**src/rtl/pipe_pkg.sv**
```systemverilog
// Shared pipeline-register definitions: slot occupancy encoding and the RISC-V NOP word
// for stages that prefer a NOP bubble over all-zero.
package pipe_pkg;

  typedef enum logic [1:0] {
    ST_EMPTY = 2'd0,
    ST_BUSY  = 2'd1,
    ST_FULL  = 2'd2
  } state_t;

  localparam logic [31:0] RV_NOP = 32'h0000_0013;

endpackage

```
**src/rtl/sat_counter.sv**
```systemverilog
// Saturating up-counter: increments on inc, sticks at all-ones, cleared only by reset.
// Single-cycle update, no backpressure.
module sat_counter #(
  parameter int W = 16
) (
  input  logic         CLK,
  input  logic         RESET,
  input  logic         inc,
  output logic [W-1:0] count
);

  always_ff @(posedge CLK or posedge RESET) begin
    if (RESET) begin
      count <= '0;
    end else if (inc && !(&count)) begin
      count <= count + 1'b1;
    end
  end

endmodule

```
**src/rtl/pipe_skid_stage_reg.sv**
```systemverilog
// Inter-stage pipeline register with valid/ready, synchronous flush, optional 2-entry skid
// buffer (registered IN_READY) and a saturating stall counter; 1-cycle latency.
module pipe_skid_stage_reg
  import pipe_pkg::*;
#(
  parameter int                PC_W    = 32,
  parameter int                DATA_W  = 32,
  parameter bit                SKID_EN = 1'b1,
  parameter logic [DATA_W-1:0] BUBBLE  = '0,
  parameter int                CNT_W   = 16
) (
  input  logic              CLK,
  input  logic              RESET,
  input  logic              FLUSH,
  input  logic              IN_VALID,
  output logic              IN_READY,
  input  logic [PC_W-1:0]   IN_PC,
  input  logic [DATA_W-1:0] IN_DATA,
  output logic              OUT_VALID,
  input  logic              OUT_READY,
  output logic [PC_W-1:0]   OUT_PC,
  output logic [DATA_W-1:0] OUT_DATA,
  output logic [CNT_W-1:0]  STALL_CNT
);

  localparam int               ENT_W      = PC_W + DATA_W;
  localparam logic [ENT_W-1:0] BUBBLE_ENT = {{PC_W{1'b0}}, BUBBLE};

  typedef enum logic [1:0] {SEL_HOLD, SEL_IN, SEL_SKID, SEL_BUBBLE} main_sel_t;

  state_t           state_q, state_d;
  main_sel_t        main_sel;
  logic             skid_load;
  logic [ENT_W-1:0] main_q, skid_q;
  logic             in_fire;

  assign in_fire   = IN_VALID & IN_READY;
  assign OUT_VALID = (state_q != ST_EMPTY);

  always_ff @(posedge CLK or posedge RESET) begin
    if (RESET) begin
      state_q <= ST_EMPTY;
    end else begin
      state_q <= state_d;
    end
  end

  always_comb begin
    state_d = state_q;
    if (FLUSH) begin
      state_d = ST_EMPTY;
    end else begin
      case (state_q)
        ST_EMPTY: if (in_fire) state_d = ST_BUSY;
        ST_BUSY: begin
          if (in_fire && !OUT_READY && SKID_EN) state_d = ST_FULL;
          else if (!in_fire && OUT_READY)       state_d = ST_EMPTY;
        end
        ST_FULL:  if (OUT_READY) state_d = ST_BUSY;
        default:  state_d = ST_EMPTY;
      endcase
    end
  end

  // Leaving a slot empty reloads the bubble, so the outputs stay pure flop outputs.
  always_comb begin
    main_sel  = SEL_HOLD;
    skid_load = 1'b0;
    if (FLUSH) begin
      main_sel = SEL_BUBBLE;
    end else begin
      case (state_q)
        ST_EMPTY: if (in_fire) main_sel = SEL_IN;
        ST_BUSY: begin
          if (in_fire && OUT_READY) main_sel  = SEL_IN;
          else if (in_fire)         skid_load = 1'b1;
          else if (OUT_READY)       main_sel  = SEL_BUBBLE;
        end
        ST_FULL:  if (OUT_READY) main_sel = SEL_SKID;
        default:  main_sel = SEL_BUBBLE;
      endcase
    end
  end

  always_ff @(posedge CLK or posedge RESET) begin
    if (RESET) begin
      main_q <= BUBBLE_ENT;
      skid_q <= BUBBLE_ENT;
    end else begin
      case (main_sel)
        SEL_IN:     main_q <= {IN_PC, IN_DATA};
        SEL_SKID:   main_q <= skid_q;
        SEL_BUBBLE: main_q <= BUBBLE_ENT;
        SEL_HOLD:   main_q <= main_q;
      endcase
      if (skid_load) skid_q <= {IN_PC, IN_DATA};
    end
  end

  assign {OUT_PC, OUT_DATA} = main_q;

  generate
    if (SKID_EN) begin : g_skid
      logic in_ready_q;
      always_ff @(posedge CLK or posedge RESET) begin
        if (RESET) begin
          in_ready_q <= 1'b1;
        end else begin
          in_ready_q <= (state_d != ST_FULL);
        end
      end
      assign IN_READY = in_ready_q;
    end else begin : g_noskid
      assign IN_READY = OUT_READY | ~OUT_VALID;
    end
  endgenerate

  sat_counter #(.W(CNT_W)) u_stall_cnt (
    .CLK   (CLK),
    .RESET (RESET),
    .inc   (OUT_VALID & ~OUT_READY),
    .count (STALL_CNT)
  );

endmodule
```
**config.mk**
```make
export PLATFORM = ihp-sg13g2
export DESIGN_NAME = pipe_skid_stage_reg
export DESIGN_NICKNAME = d
export VERILOG_FILES = /design/src/rtl/pipe_pkg.sv /design/src/rtl/sat_counter.sv /design/src/rtl/pipe_skid_stage_reg.sv
export SDC_FILE = /design/constraint.sdc
export NUM_CORES = 1
export LEC_CHECK = 0
export CELL_PAD_IN_SITES_DETAIL_PLACEMENT = 2
export CELL_PAD_IN_SITES_GLOBAL_PLACEMENT = 2
export CORE_MARGIN = 20
export CORE_UTILIZATION = 46
export DETAILED_ROUTE_END_ITERATION = 8
export DONT_BUFFER_PORTS = 1
export GPL_ROUTABILITY_DRIVEN = 0
export MAX_ROUTING_LAYER = Metal4
export PLACE_DENSITY_LB_ADDON = 0.05
export RECOVER_POWER = 25
export SLEW_MARGIN = 25
export SYNTH_ARGS = -nofsm -noshare
export SYNTH_HDL_FRONTEND = slang
export SYNTH_HIERARCHICAL = 1
export SYNTH_SLANG_ARGS = --single-unit
```
**constraint.sdc**
```tcl
create_clock -name CLK -period 6.05 [get_ports CLK]
set_input_delay 1.21 -clock CLK [delete_from_list [all_inputs] [get_ports CLK]]
set_output_delay 1.21 -clock CLK [all_outputs]
set_load 0.01 [all_outputs]
```
==> qor.yml, run 1 <==
path_clk_slew_ns: 0.02
metal3_usage: 0.129
cts_buffers: 49
n_antenna_cell: 0
final_area_mm2: 0.0128
root_buffer: "buf_8"
busiest_layer: "Metal2"
final_antenna_net_count: 0
synth_warnings: 4
layout_common_cells: "dfrbpq_1, inv_1, mux2_1"
synth.largest_area_cell: "dfrbpq_1"
synthTopCellsByArea: "dfrbpq_1, mux2_1, a22oi_1"
dpl.hpwl_um: 18000
cts_buffer_depth: 3
drt_first_pass_iters: 4
clock-sinks: 147
path_class: "input pin to register"
cts_setup_buffers: 0
vias: 4179
yosysTopAreaCellShare: 0.633
drtIter0Drc: 161
drv_cap: 0
num_io_pins: 151
taps: 0
cts_tree: "done"
metal2_usage: 0.210
ys_seq_elements: 147
cp.arrival_ns: 2.83
layout_commonest_cell: "dfrbpq_1"
setup_slack_ns: 3.45
die_area_mm2: 0.0389
syn_inst: 515
leakagePower_nw: 766
syn_area_mm2: 0.0114
grt_pass1_wl_um: 36200
worstPathRequired_ns: 6.28
period_share: 0.430
path_max_fanout: 8
start_kind: "input pin"
avgSynthCellArea_um2: 22.1
finalClockSkew_ns: 0.00407
drv_fanout: 1
drv_slew: 0
syn_nets: 584
powerDensity_mw_per_mm2: 229
grt-ovfl-total: 0
hold_buffers: 0
nNetsFinal: 665
antenna_found_initial: 0
placementRows: 40
crit_path_end_kind: "register"
setup_viol: 0
portBuffers: 0
status: "finished with violations"
min_path_cells: 1
min_path_type: "register to register"
via_per_inst: 6.88
track_usage: 0.114
drc_errors: 0
slew_headroom: 0.725
core_mm2: 0.0237
drive_above_1_share: 0.0840
tns_ns: 0
use_metal4: 0
syn_to_final_growth_pct: 12.5
initial_core_util: 0.479
fillers: 1333
dpl_cell_area_mm2: 0.0112
grt_max_degree: 17
grt_pass1_vias: 4705
finalCriticalPeriod_ns: 2.60
post_cts_resized: 0
reg2regPathDepth: 7
htree_levels: 5
clock_latency_ns: 0.37
die_height_um: 197
seq_area_frac_synth: 0.633
post_drt_wl_per_cell_um: 39.4
yosysUniqueCellTypes: 27
hold_viol: 0
peakVddDrop_mv: 4.23
rsz0062_at_grt: "false"
fin_util: 0.539
place_ws_ns: 3.12
worst_pin_slew_ns: 0.689
wl_um: 23900
violations: "fanout limit"
max_freq_ghz: 0.384
die_x_um: 197
==> flip-flops by register name, summed over array words and instances (netlist names) <==
register / flops
IN_READY: 1
main_q: 64
skid_q: 64
state_q: 2
u_stall_cnt/count: 16
==> Yosys cell counts, drive strengths merged <==
library cell	number
nand3b	1
nand2b	3
mux2	69
or2	1
xor2	2
a21o	2
nor2b	1
nand4	4
and3	1
dfrbpq	147
a22oi	65
nor4	3
buf	30
nand3	3
a21oi	8
nand2	11
nor3	10
inv	76
xnor2	5
nor2	6
o21ai	67
==> worst max-delay path, stage by stage <==
cell	delay, ns
nand2b_1	0.13
nor4_1	0.57
buf_1	0.30
buf_1	0.21
buf_1	0.23
a22oi_1	0.12
o21ai_1	0.06
==> worst paths after layout <==
| kind | from | endpoint | slack, ns |
|---|---|---|---|
| worst min-delay path | skid_q[63] | skid_q[63] | 0.32 |
| worst max register to register | IN_READY | main_q[6] | 4.07 |
| worst max-delay path | IN_VALID | main_q[6] | 3.45 |
| min in group asynchronous | RESET | u_stall_cnt/count[0] | 1.04 |
| worst min register to register | skid_q[63] | skid_q[63] | 0.32 |
| max in group asynchronous | RESET | main_q[44] | 3.94 |
==> through the flow <==
stage | total power, mW | hold slack [ns] | cells
after global routing | 3.02 | 0.323 | 607
after global placement | 1.80 | 0.310 | 545
after detailed placement | 1.81 | 0.312 | 545
after floorplan | 1.77 | 0.291 | 515
after CTS | 2.95 | 0.320 | 607
final | 2.93 | 0.317 | 607
==> metal layers <==
| layer | vias up | wire (um) | share of wire |
|---|---|---|---|
| Metal1 | 2094 | - | - |
| Metal2 | 2061 | 13100 | 0.55 |
| Metal3 | 24 | 10600 | 0.44 |
| Metal4 | 0 | 168 | 0.0070 |
| Metal5 | - | 0 | 0 |
==> logic make-up after synthesis <==
group | count (synthesis) | synth area share
xor+xnor | 7 | 0.00893
simple gates | 44 | 0.0378
flops | 147 | 0.633
compound gates | 142 | 0.124
mux | 69 | 0.110
buf+inv | 106 | 0.0860
==> report_power, final <==
part           internal [mW]  switching (mW)
clock                  0.789           0.342
sequential              1.55          0.0894
combinational         0.0860          0.0747
total                   2.43           0.506
==> layout make-up <==
type | instances | area [um2] | share of cell area
Clock inverter | 13 | 70.8 | 0.00553
Inverter | 76 | 414 | 0.0323
Sequential cell | 147 | 7200 | 0.563
Clock buffer | 49 | 1500 | 0.118
Timing Repair Buffer | 60 | 435 | 0.0340
Multi-Input combinational cell | 262 | 3170 | 0.248
(Power assumes the default switching activity.)
==> run 2, diff against run 1 <==
--- a/config.mk
+++ b/config.mk
@@ -8,7 +8,7 @@
 export CELL_PAD_IN_SITES_DETAIL_PLACEMENT = 2
 export CELL_PAD_IN_SITES_GLOBAL_PLACEMENT = 2
 export CORE_MARGIN = 20
-export CORE_UTILIZATION = 46
+export CORE_UTILIZATION = 43
 export DETAILED_ROUTE_END_ITERATION = 8
 export DONT_BUFFER_PORTS = 1
 export GPL_ROUTABILITY_DRIVEN = 0
==> constraint.sdc (replaced) <==
create_clock -name CLK -period 2.7 [get_ports CLK]
set_input_delay 0.54 -clock CLK [delete_from_list [all_inputs] [get_ports CLK]]
set_output_delay 0.54 -clock CLK [all_outputs]
set_load 0.01 [all_outputs]
==> qor.yml, run 2 (same netlist as run 1, synthesis figures left out) <==
initial_core_util: 0.442  # -0.0377
final_area_mm2: 0.0129  # +0.54%
dpl.hpwl_um: 18300  # +1.4%
path_cells: "buf_1 > a21oi_1 > o21ai_1 > a21o_1 > buf_1 > buf_1 > o21ai_1"
path_common_cell: "buf_1"
rsz0062_at_grt: "false"
n_antenna_cell: 0  # unchanged
finalPower_mw: 6.57  # +120%
cts_setup_buffers: 0  # unchanged
root_buffer: "buf_8"
path_class: "register to register"
path_clk_slew_ns: 0.03  # about the same
cts_buffer_depth: 3  # unchanged
powerDensity_mw_per_mm2: 510  # +120%
status: "finished with violations"
via_per_inst: 6.64  # -3.6%
grt_max_degree: 17  # unchanged
max_freq_ghz: 0.672
finalClockSkew_ns: 0.00832  # +0.00424 ns
peakVddDrop_mv: 3.75  # -11%
worst_pin_slew_ns: 0.392  # -0.297 ns
placementRows: 42  # +5.0%
portBuffers: 0  # unchanged
drtIter0Drc: 158  # -1.9%
drc_errors: 0  # unchanged
crit_buf_inv: 3  # unchanged
period_share: 0.551
slowest_stage: "a21o_1"
setup_slack_ns: 1.21  # -2.24 ns
reg_top3: "main_q: 64 flops, skid_q: 64 flops, u_stall_cnt/count: 16 flops"
die_x_um: 203  # +2.7%
cp.arrival_ns: 1.73  # -1.10 ns
layout_common_cells: "dfrbpq_1, inv_1, mux2_1"
start_kind: "register"
leakagePower_nw: 883  # +15%
post_cts_resized: 0  # unchanged
drive_above_1_share: 0.0879  # +0.00393
slowest_delay_ns: 0.29  # -0.28 ns
core_mm2: 0.0258  # +8.5%
post_drt_wl_per_cell_um: 38.7  # -1.6%
track_usage: 0.108  # -0.00629
drv_cap: 0  # unchanged
clock-sinks: 147  # unchanged
hold_viol: 0  # unchanged
hold_buffers: 0  # unchanged
min_path_type: "input pin to register"
antenna_found_initial: 0  # unchanged
final_antenna_net_count: 0  # unchanged
num_io_pins: 151  # unchanged
vias: 4077  # -2.4%
taps: 0  # unchanged
violations: "fanout limit"
grt_pass1_vias: 4662  # -0.91%
clock_latency_ns: 0.37  # about the same
worstPathRequired_ns: 2.94  # -3.34 ns
htree_levels: 5  # unchanged
tns_ns: 0  # unchanged
grt-ovfl-total: 0  # unchanged
finalCriticalPeriod_ns: 1.49
cts_buffers: 49  # unchanged
die_area_mm2: 0.0411  # +5.5%
place_ws_ns: 0.959  # -2.16 ns
setup_viol: 0  # unchanged
drv_fanout: 1  # unchanged
crit_family: "buffers and inverters"
slew_headroom: 0.844  # +0.118
crit_path_end_kind: "register"
syn_to_final_growth_pct: 13.1
path_max_fanout: 8  # unchanged
drv_slew: 0  # unchanged
cts_tree: "done"
die_height_um: 203  # +2.7%
nNetsFinal: 672  # +1.1%
dpl_cell_area_mm2: 0.0113  # +0.48%
wl_um: 23800  # -0.51%
drt_first_pass_iters: 4  # unchanged
layout_commonest_cell: "dfrbpq_1"
grt_pass1_wl_um: 36000  # -0.42%
run 2: cell count changes in the layout (fill, tap and decap cells not counted), sizes merged:
cell / before / now
buf: 109 / 116
run 2: path summary, 6_finish.rpt:
check / from / end / slack [ns] / depth (start not counted)
setup reg to reg: state_q[1] / main_q[1] / 1.21 / 7
hold reg to reg: skid_q[41] / skid_q[41] / 0.32 / 1
hold / removal: FLUSH / state_q[0] / 0.23 / 1
max in group asynchronous: RESET / skid_q[42] / 1.43 / 4
min in group asynchronous: RESET / u_stall_cnt/count[9] / 0.43 / 1
setup / recovery: state_q[1] / main_q[1] / 1.21 / 7
run 2: power breakdown:
part | internal [mW] | total (mW) | switching (mW)
Combinational | 0.195 | 0.358 | 0.164
Sequential | 3.47 | 3.67 | 0.198
Clock | 1.77 | 2.54 | 0.766
Total | 5.44 | 6.57 | 1.13
run 2: area by class of cell:
class                           instances  area, um2
Clock buffer                           49       1500
Clock inverter                         13       70.8
Fill cell                            1504      12900
Inverter                               76        414
Multi-Input combinational cell        262       3190
Sequential cell                       147       7200
Timing Repair Buffer                   67        488
run 2: routing by layer:
layer   wire length, um  vias up  share of wire  track usage
Metal3            10900       17           0.46        0.127
Metal2            12800     1959           0.54        0.192
Metal4               81        0         0.0034            0
Metal1                -     2101              -            -
Metal5                0        -              0            -
run 2: worst register-to-register path: stages (launching register included):
cell	delay, ns
dfrbpq_1	0.18
buf_1	0.15
a21oi_1	0.10
o21ai_1	0.06
a21o_1	0.29
buf_1	0.25
buf_1	0.24
o21ai_1	0.11
run 2: metrics by stage:
stage               instances  utilization  hold WS [ns]
floorplan                 515            -         0.291
global placement          552        0.439         0.310
detailed placement        552        0.439         0.312
CTS                       614        0.500         0.218
global route              614        0.499         0.219
finish                    614        0.499         0.233
==> run 3, diff against run 2 <==
--- a/config.mk
+++ b/config.mk
@@ -5,6 +5,7 @@
 export SDC_FILE = /design/constraint.sdc
 export NUM_CORES = 1
 export LEC_CHECK = 0
+export ABC_AREA = 1
 export CELL_PAD_IN_SITES_DETAIL_PLACEMENT = 2
 export CELL_PAD_IN_SITES_GLOBAL_PLACEMENT = 2
 export CORE_MARGIN = 20
==> constraint.sdc (replaced) <==
create_clock -name CLK -period 1.5 [get_ports CLK]
set_input_delay 0.3 -clock CLK [delete_from_list [all_inputs] [get_ports CLK]]
set_output_delay 0.3 -clock CLK [all_outputs]
set_load 0.01 [all_outputs]
==> qor.yml, run 3 <==
netlist_top_cells_count: "nand3_1, dfrbpq_1, nand2_1, mux2_1, buf_8"
grt-ovfl-total: 0  # unchanged
syn_to_final_growth_pct: 11.9
drv_fanout: 1  # unchanged
fin_util: 0.501  # +0.00120
synth_ff_type: "dfrbpq_1"
grt_pass1_vias: 5754  # +23%
startpoint: "u_stall_cnt/count[1]"
r2r_setup_slack_ns: -0.02  # -1.23 ns
drive_above_1_share: 0.141  # +0.0532
synthSimpleGateAreaFrac: 0.231  # +0.193
antenna_found_initial: 0  # unchanged
htree_levels: 5  # unchanged
wl_um: 28400  # +19%
status: "finished with violations"
clock-sinks: 147  # unchanged
die_height_um: 212  # +4.8%
n_antenna_cell: 0  # unchanged
synthMuxAreaShare: 0.0908  # -0.0193
nNetsFinal: 830  # +24%
drv_cap: 0  # unchanged
hold_buffers: 0  # unchanged
root_buffer: "buf_8"
peakVddDrop_mv: 24.9  # +560%
crit_path_end_kind: "register"
cts_buffer_depth: 3  # unchanged
syn_nets: 703  # +20%
ys_seq_elements: 147  # unchanged
syn_area_mm2: 0.0128  # +12%
slew_headroom: 0.899  # +0.0550
violations: "fanout limit, setup timing"
leakagePower_nw: 978  # +11%
place_ws_ns: -0.0304  # -0.990 ns
synth_comb_area_leader: "simple AND/OR/NAND/NOR gates"
path_class: "register to register"
max_freq_ghz: 0.658  # -2.0%
cp.arrival_ns: 1.76  # +0.03 ns
drv_slew: 0  # unchanged
drt_first_pass_iters: 4  # unchanged
post_drt_wl_per_cell_um: 36.8  # -5.0%
synth_warnings: 4  # unchanged
cts_tree: "done"
yosysTopAreaCellShare: 0.563  # -0.0700
path_max_fanout: 4  # -4
layout_commonest_cell: "nand3_1"
clock_latency_ns: 0.37  # about the same
drt-metal2-wl_um: 15400  # +21%
finalCriticalPeriod_ns: 1.52  # +0.0308 ns
die_area_mm2: 0.0451  # +9.9%
regToRegEndpoint: "u_stall_cnt/count[7]"
synth_most_common_cell: "nand3_1"
track_usage: 0.119  # +0.0106
grt_pass1_wl_um: 43900  # +22%
dpl.hpwl_um: 21600  # +18%
path_clk_slew_ns: 0.03  # about the same
layout_common_cells: "nand3_1, dfrbpq_1, buf_1"
core_mm2: 0.0286  # +11%
rsz0062_at_grt: "true"
synth.largest_area_cell: "dfrbpq_1"
portBuffers: 0  # unchanged
yosysUniqueCellTypes: 25  # -7.4%
worstPathRequired_ns: 1.74  # -1.20 ns
avgSynthCellArea_um2: 20.2  # -8.7%
via_per_inst: 6.53  # -1.6%
taps: 0  # unchanged
final_antenna_net_count: 0  # unchanged
hold_viol: 0  # unchanged
period_share: 1.01  # +0.462
syn_inst: 634  # +23%
setup_slack_ns: -0.0195  # -1.23 ns
timing.rr.start: "u_stall_cnt/count[1]"
worst_pin_slew_ns: 0.254  # -0.138 ns
synthTopCellsByArea: "dfrbpq_1, nand3_1, mux2_1"
dr_wl_metal4_um: 127  # +57%
finalClockSkew_ns: 0.00443  # -0.00389 ns
synth_compound_area_frac: 0.00823  # -0.116
route.metal3.wl_um: 12800  # +18%
drc_errors: 0  # unchanged
initial_core_util: 0.447  # +0.00576
die_x_um: 212  # +4.8%
grt_max_degree: 17  # unchanged
setup_viol: 3  # +3
placementRows: 44  # +4.8%
cp-endpoint: "u_stall_cnt/count[7]"
reg_top3: "main_q: 64 flops, skid_q: 64 flops, u_stall_cnt/count: 16 flops"
synth_xor_xnor_area_share: 0.00908  # +0.000147
vias: 5042  # +24%
powerDensity_mw_per_mm2: 842  # +65%
min_path_type: "input pin to register"
start_kind: "register"
cts_buffers: 49  # unchanged
highest_layer: "Metal4"
num_io_pins: 151  # unchanged
seq_area_frac_synth: 0.563  # -0.0700
reg2regPathDepth: 12  # +5
drtIter0Drc: 165  # +4.4%
==> run 3: worst max-delay path, stage by stage (launching register included) <==
cell	delay [ns]
dfrbpq_2	0.19
nand2_2	0.06
nor3_2	0.12
nand4_1	0.11
buf_2	0.11
nor3_2	0.09
nand3_1	0.13
nor3_2	0.10
nand3_1	0.15
buf_2	0.14
buf_4	0.09
nand3_1	0.05
nand2_1	0.07
==> run 3: report_power, final <==
| group | switching, mW | internal [mW] | total, mW |
|---|---|---|---|
| clock network | 1.40 | 3.18 | 4.59 |
| logic | 0.442 | 0.445 | 0.888 |
| registers | 0.317 | 6.25 | 6.57 |
==> run 3: worst min-delay path by stage <==
stage                          from                   end  cells past startpoint
2_1_floorplan  u_stall_cnt/count[2]  u_stall_cnt/count[2]                      2
4_1_cts                       FLUSH            state_q[0]                      3
3_3_place_gp             skid_q[55]            main_q[55]                      2
3_5_place_dp             skid_q[61]            skid_q[61]                      1
6_report                      FLUSH            state_q[0]                      3
5_1_grt                  IN_DATA[4]             skid_q[4]                      1
==> run 3: metal layers <==
metal   GRT usage  up-vias
Metal1          -     2574
Metal2      0.214     2444
Metal3      0.137       24
Metal4          0        0
Metal5          -        -
==> run 3: stage by stage <==
stage / instance area [um2] / instances / setup TNS, ns / hold slack [ns] / power [mW]
after detailed placement: 12600 / 701 / -0.231 / 0.310 / 7.48
after CTS: 14300 / 770 / -0.00910 / 0.0322 / 12.1
after global routing: 14300 / 772 / -1.86 / 0.0254 / 12.5
after global placement: 12600 / 701 / 0 / 0.305 / 7.42
after floorplan: 12800 / 634 / -2.25 / 0.298 / 7.28
final: 14300 / 772 / -0.0441 / 0.0542 / 12.0
==> run 3: final cells by class <==
class	instances	area (um2)
inverter	20	125
clock inverter	13	70.8
fill	1708	14300
sequential	147	7210
clock buffer	49	1500
timing repair buffer	122	1050
multi-input combinational	421	4350
==> run 3: kinds of logic after synthesis <==
family | count (synthesis)
flops | 147
xor+xnor | 8
simple gates | 338
mux | 64
buf+inv | 66
compound gates | 11
==> run 3: repair_timing <==
item	in CTS	in global routing
gates cloned	0	0
pin swaps	2	9
endpoints found under the hold margin	0	0
gates resized for setup	0	9
endpoints found under the setup margin	11	20
setup buffers	7	3
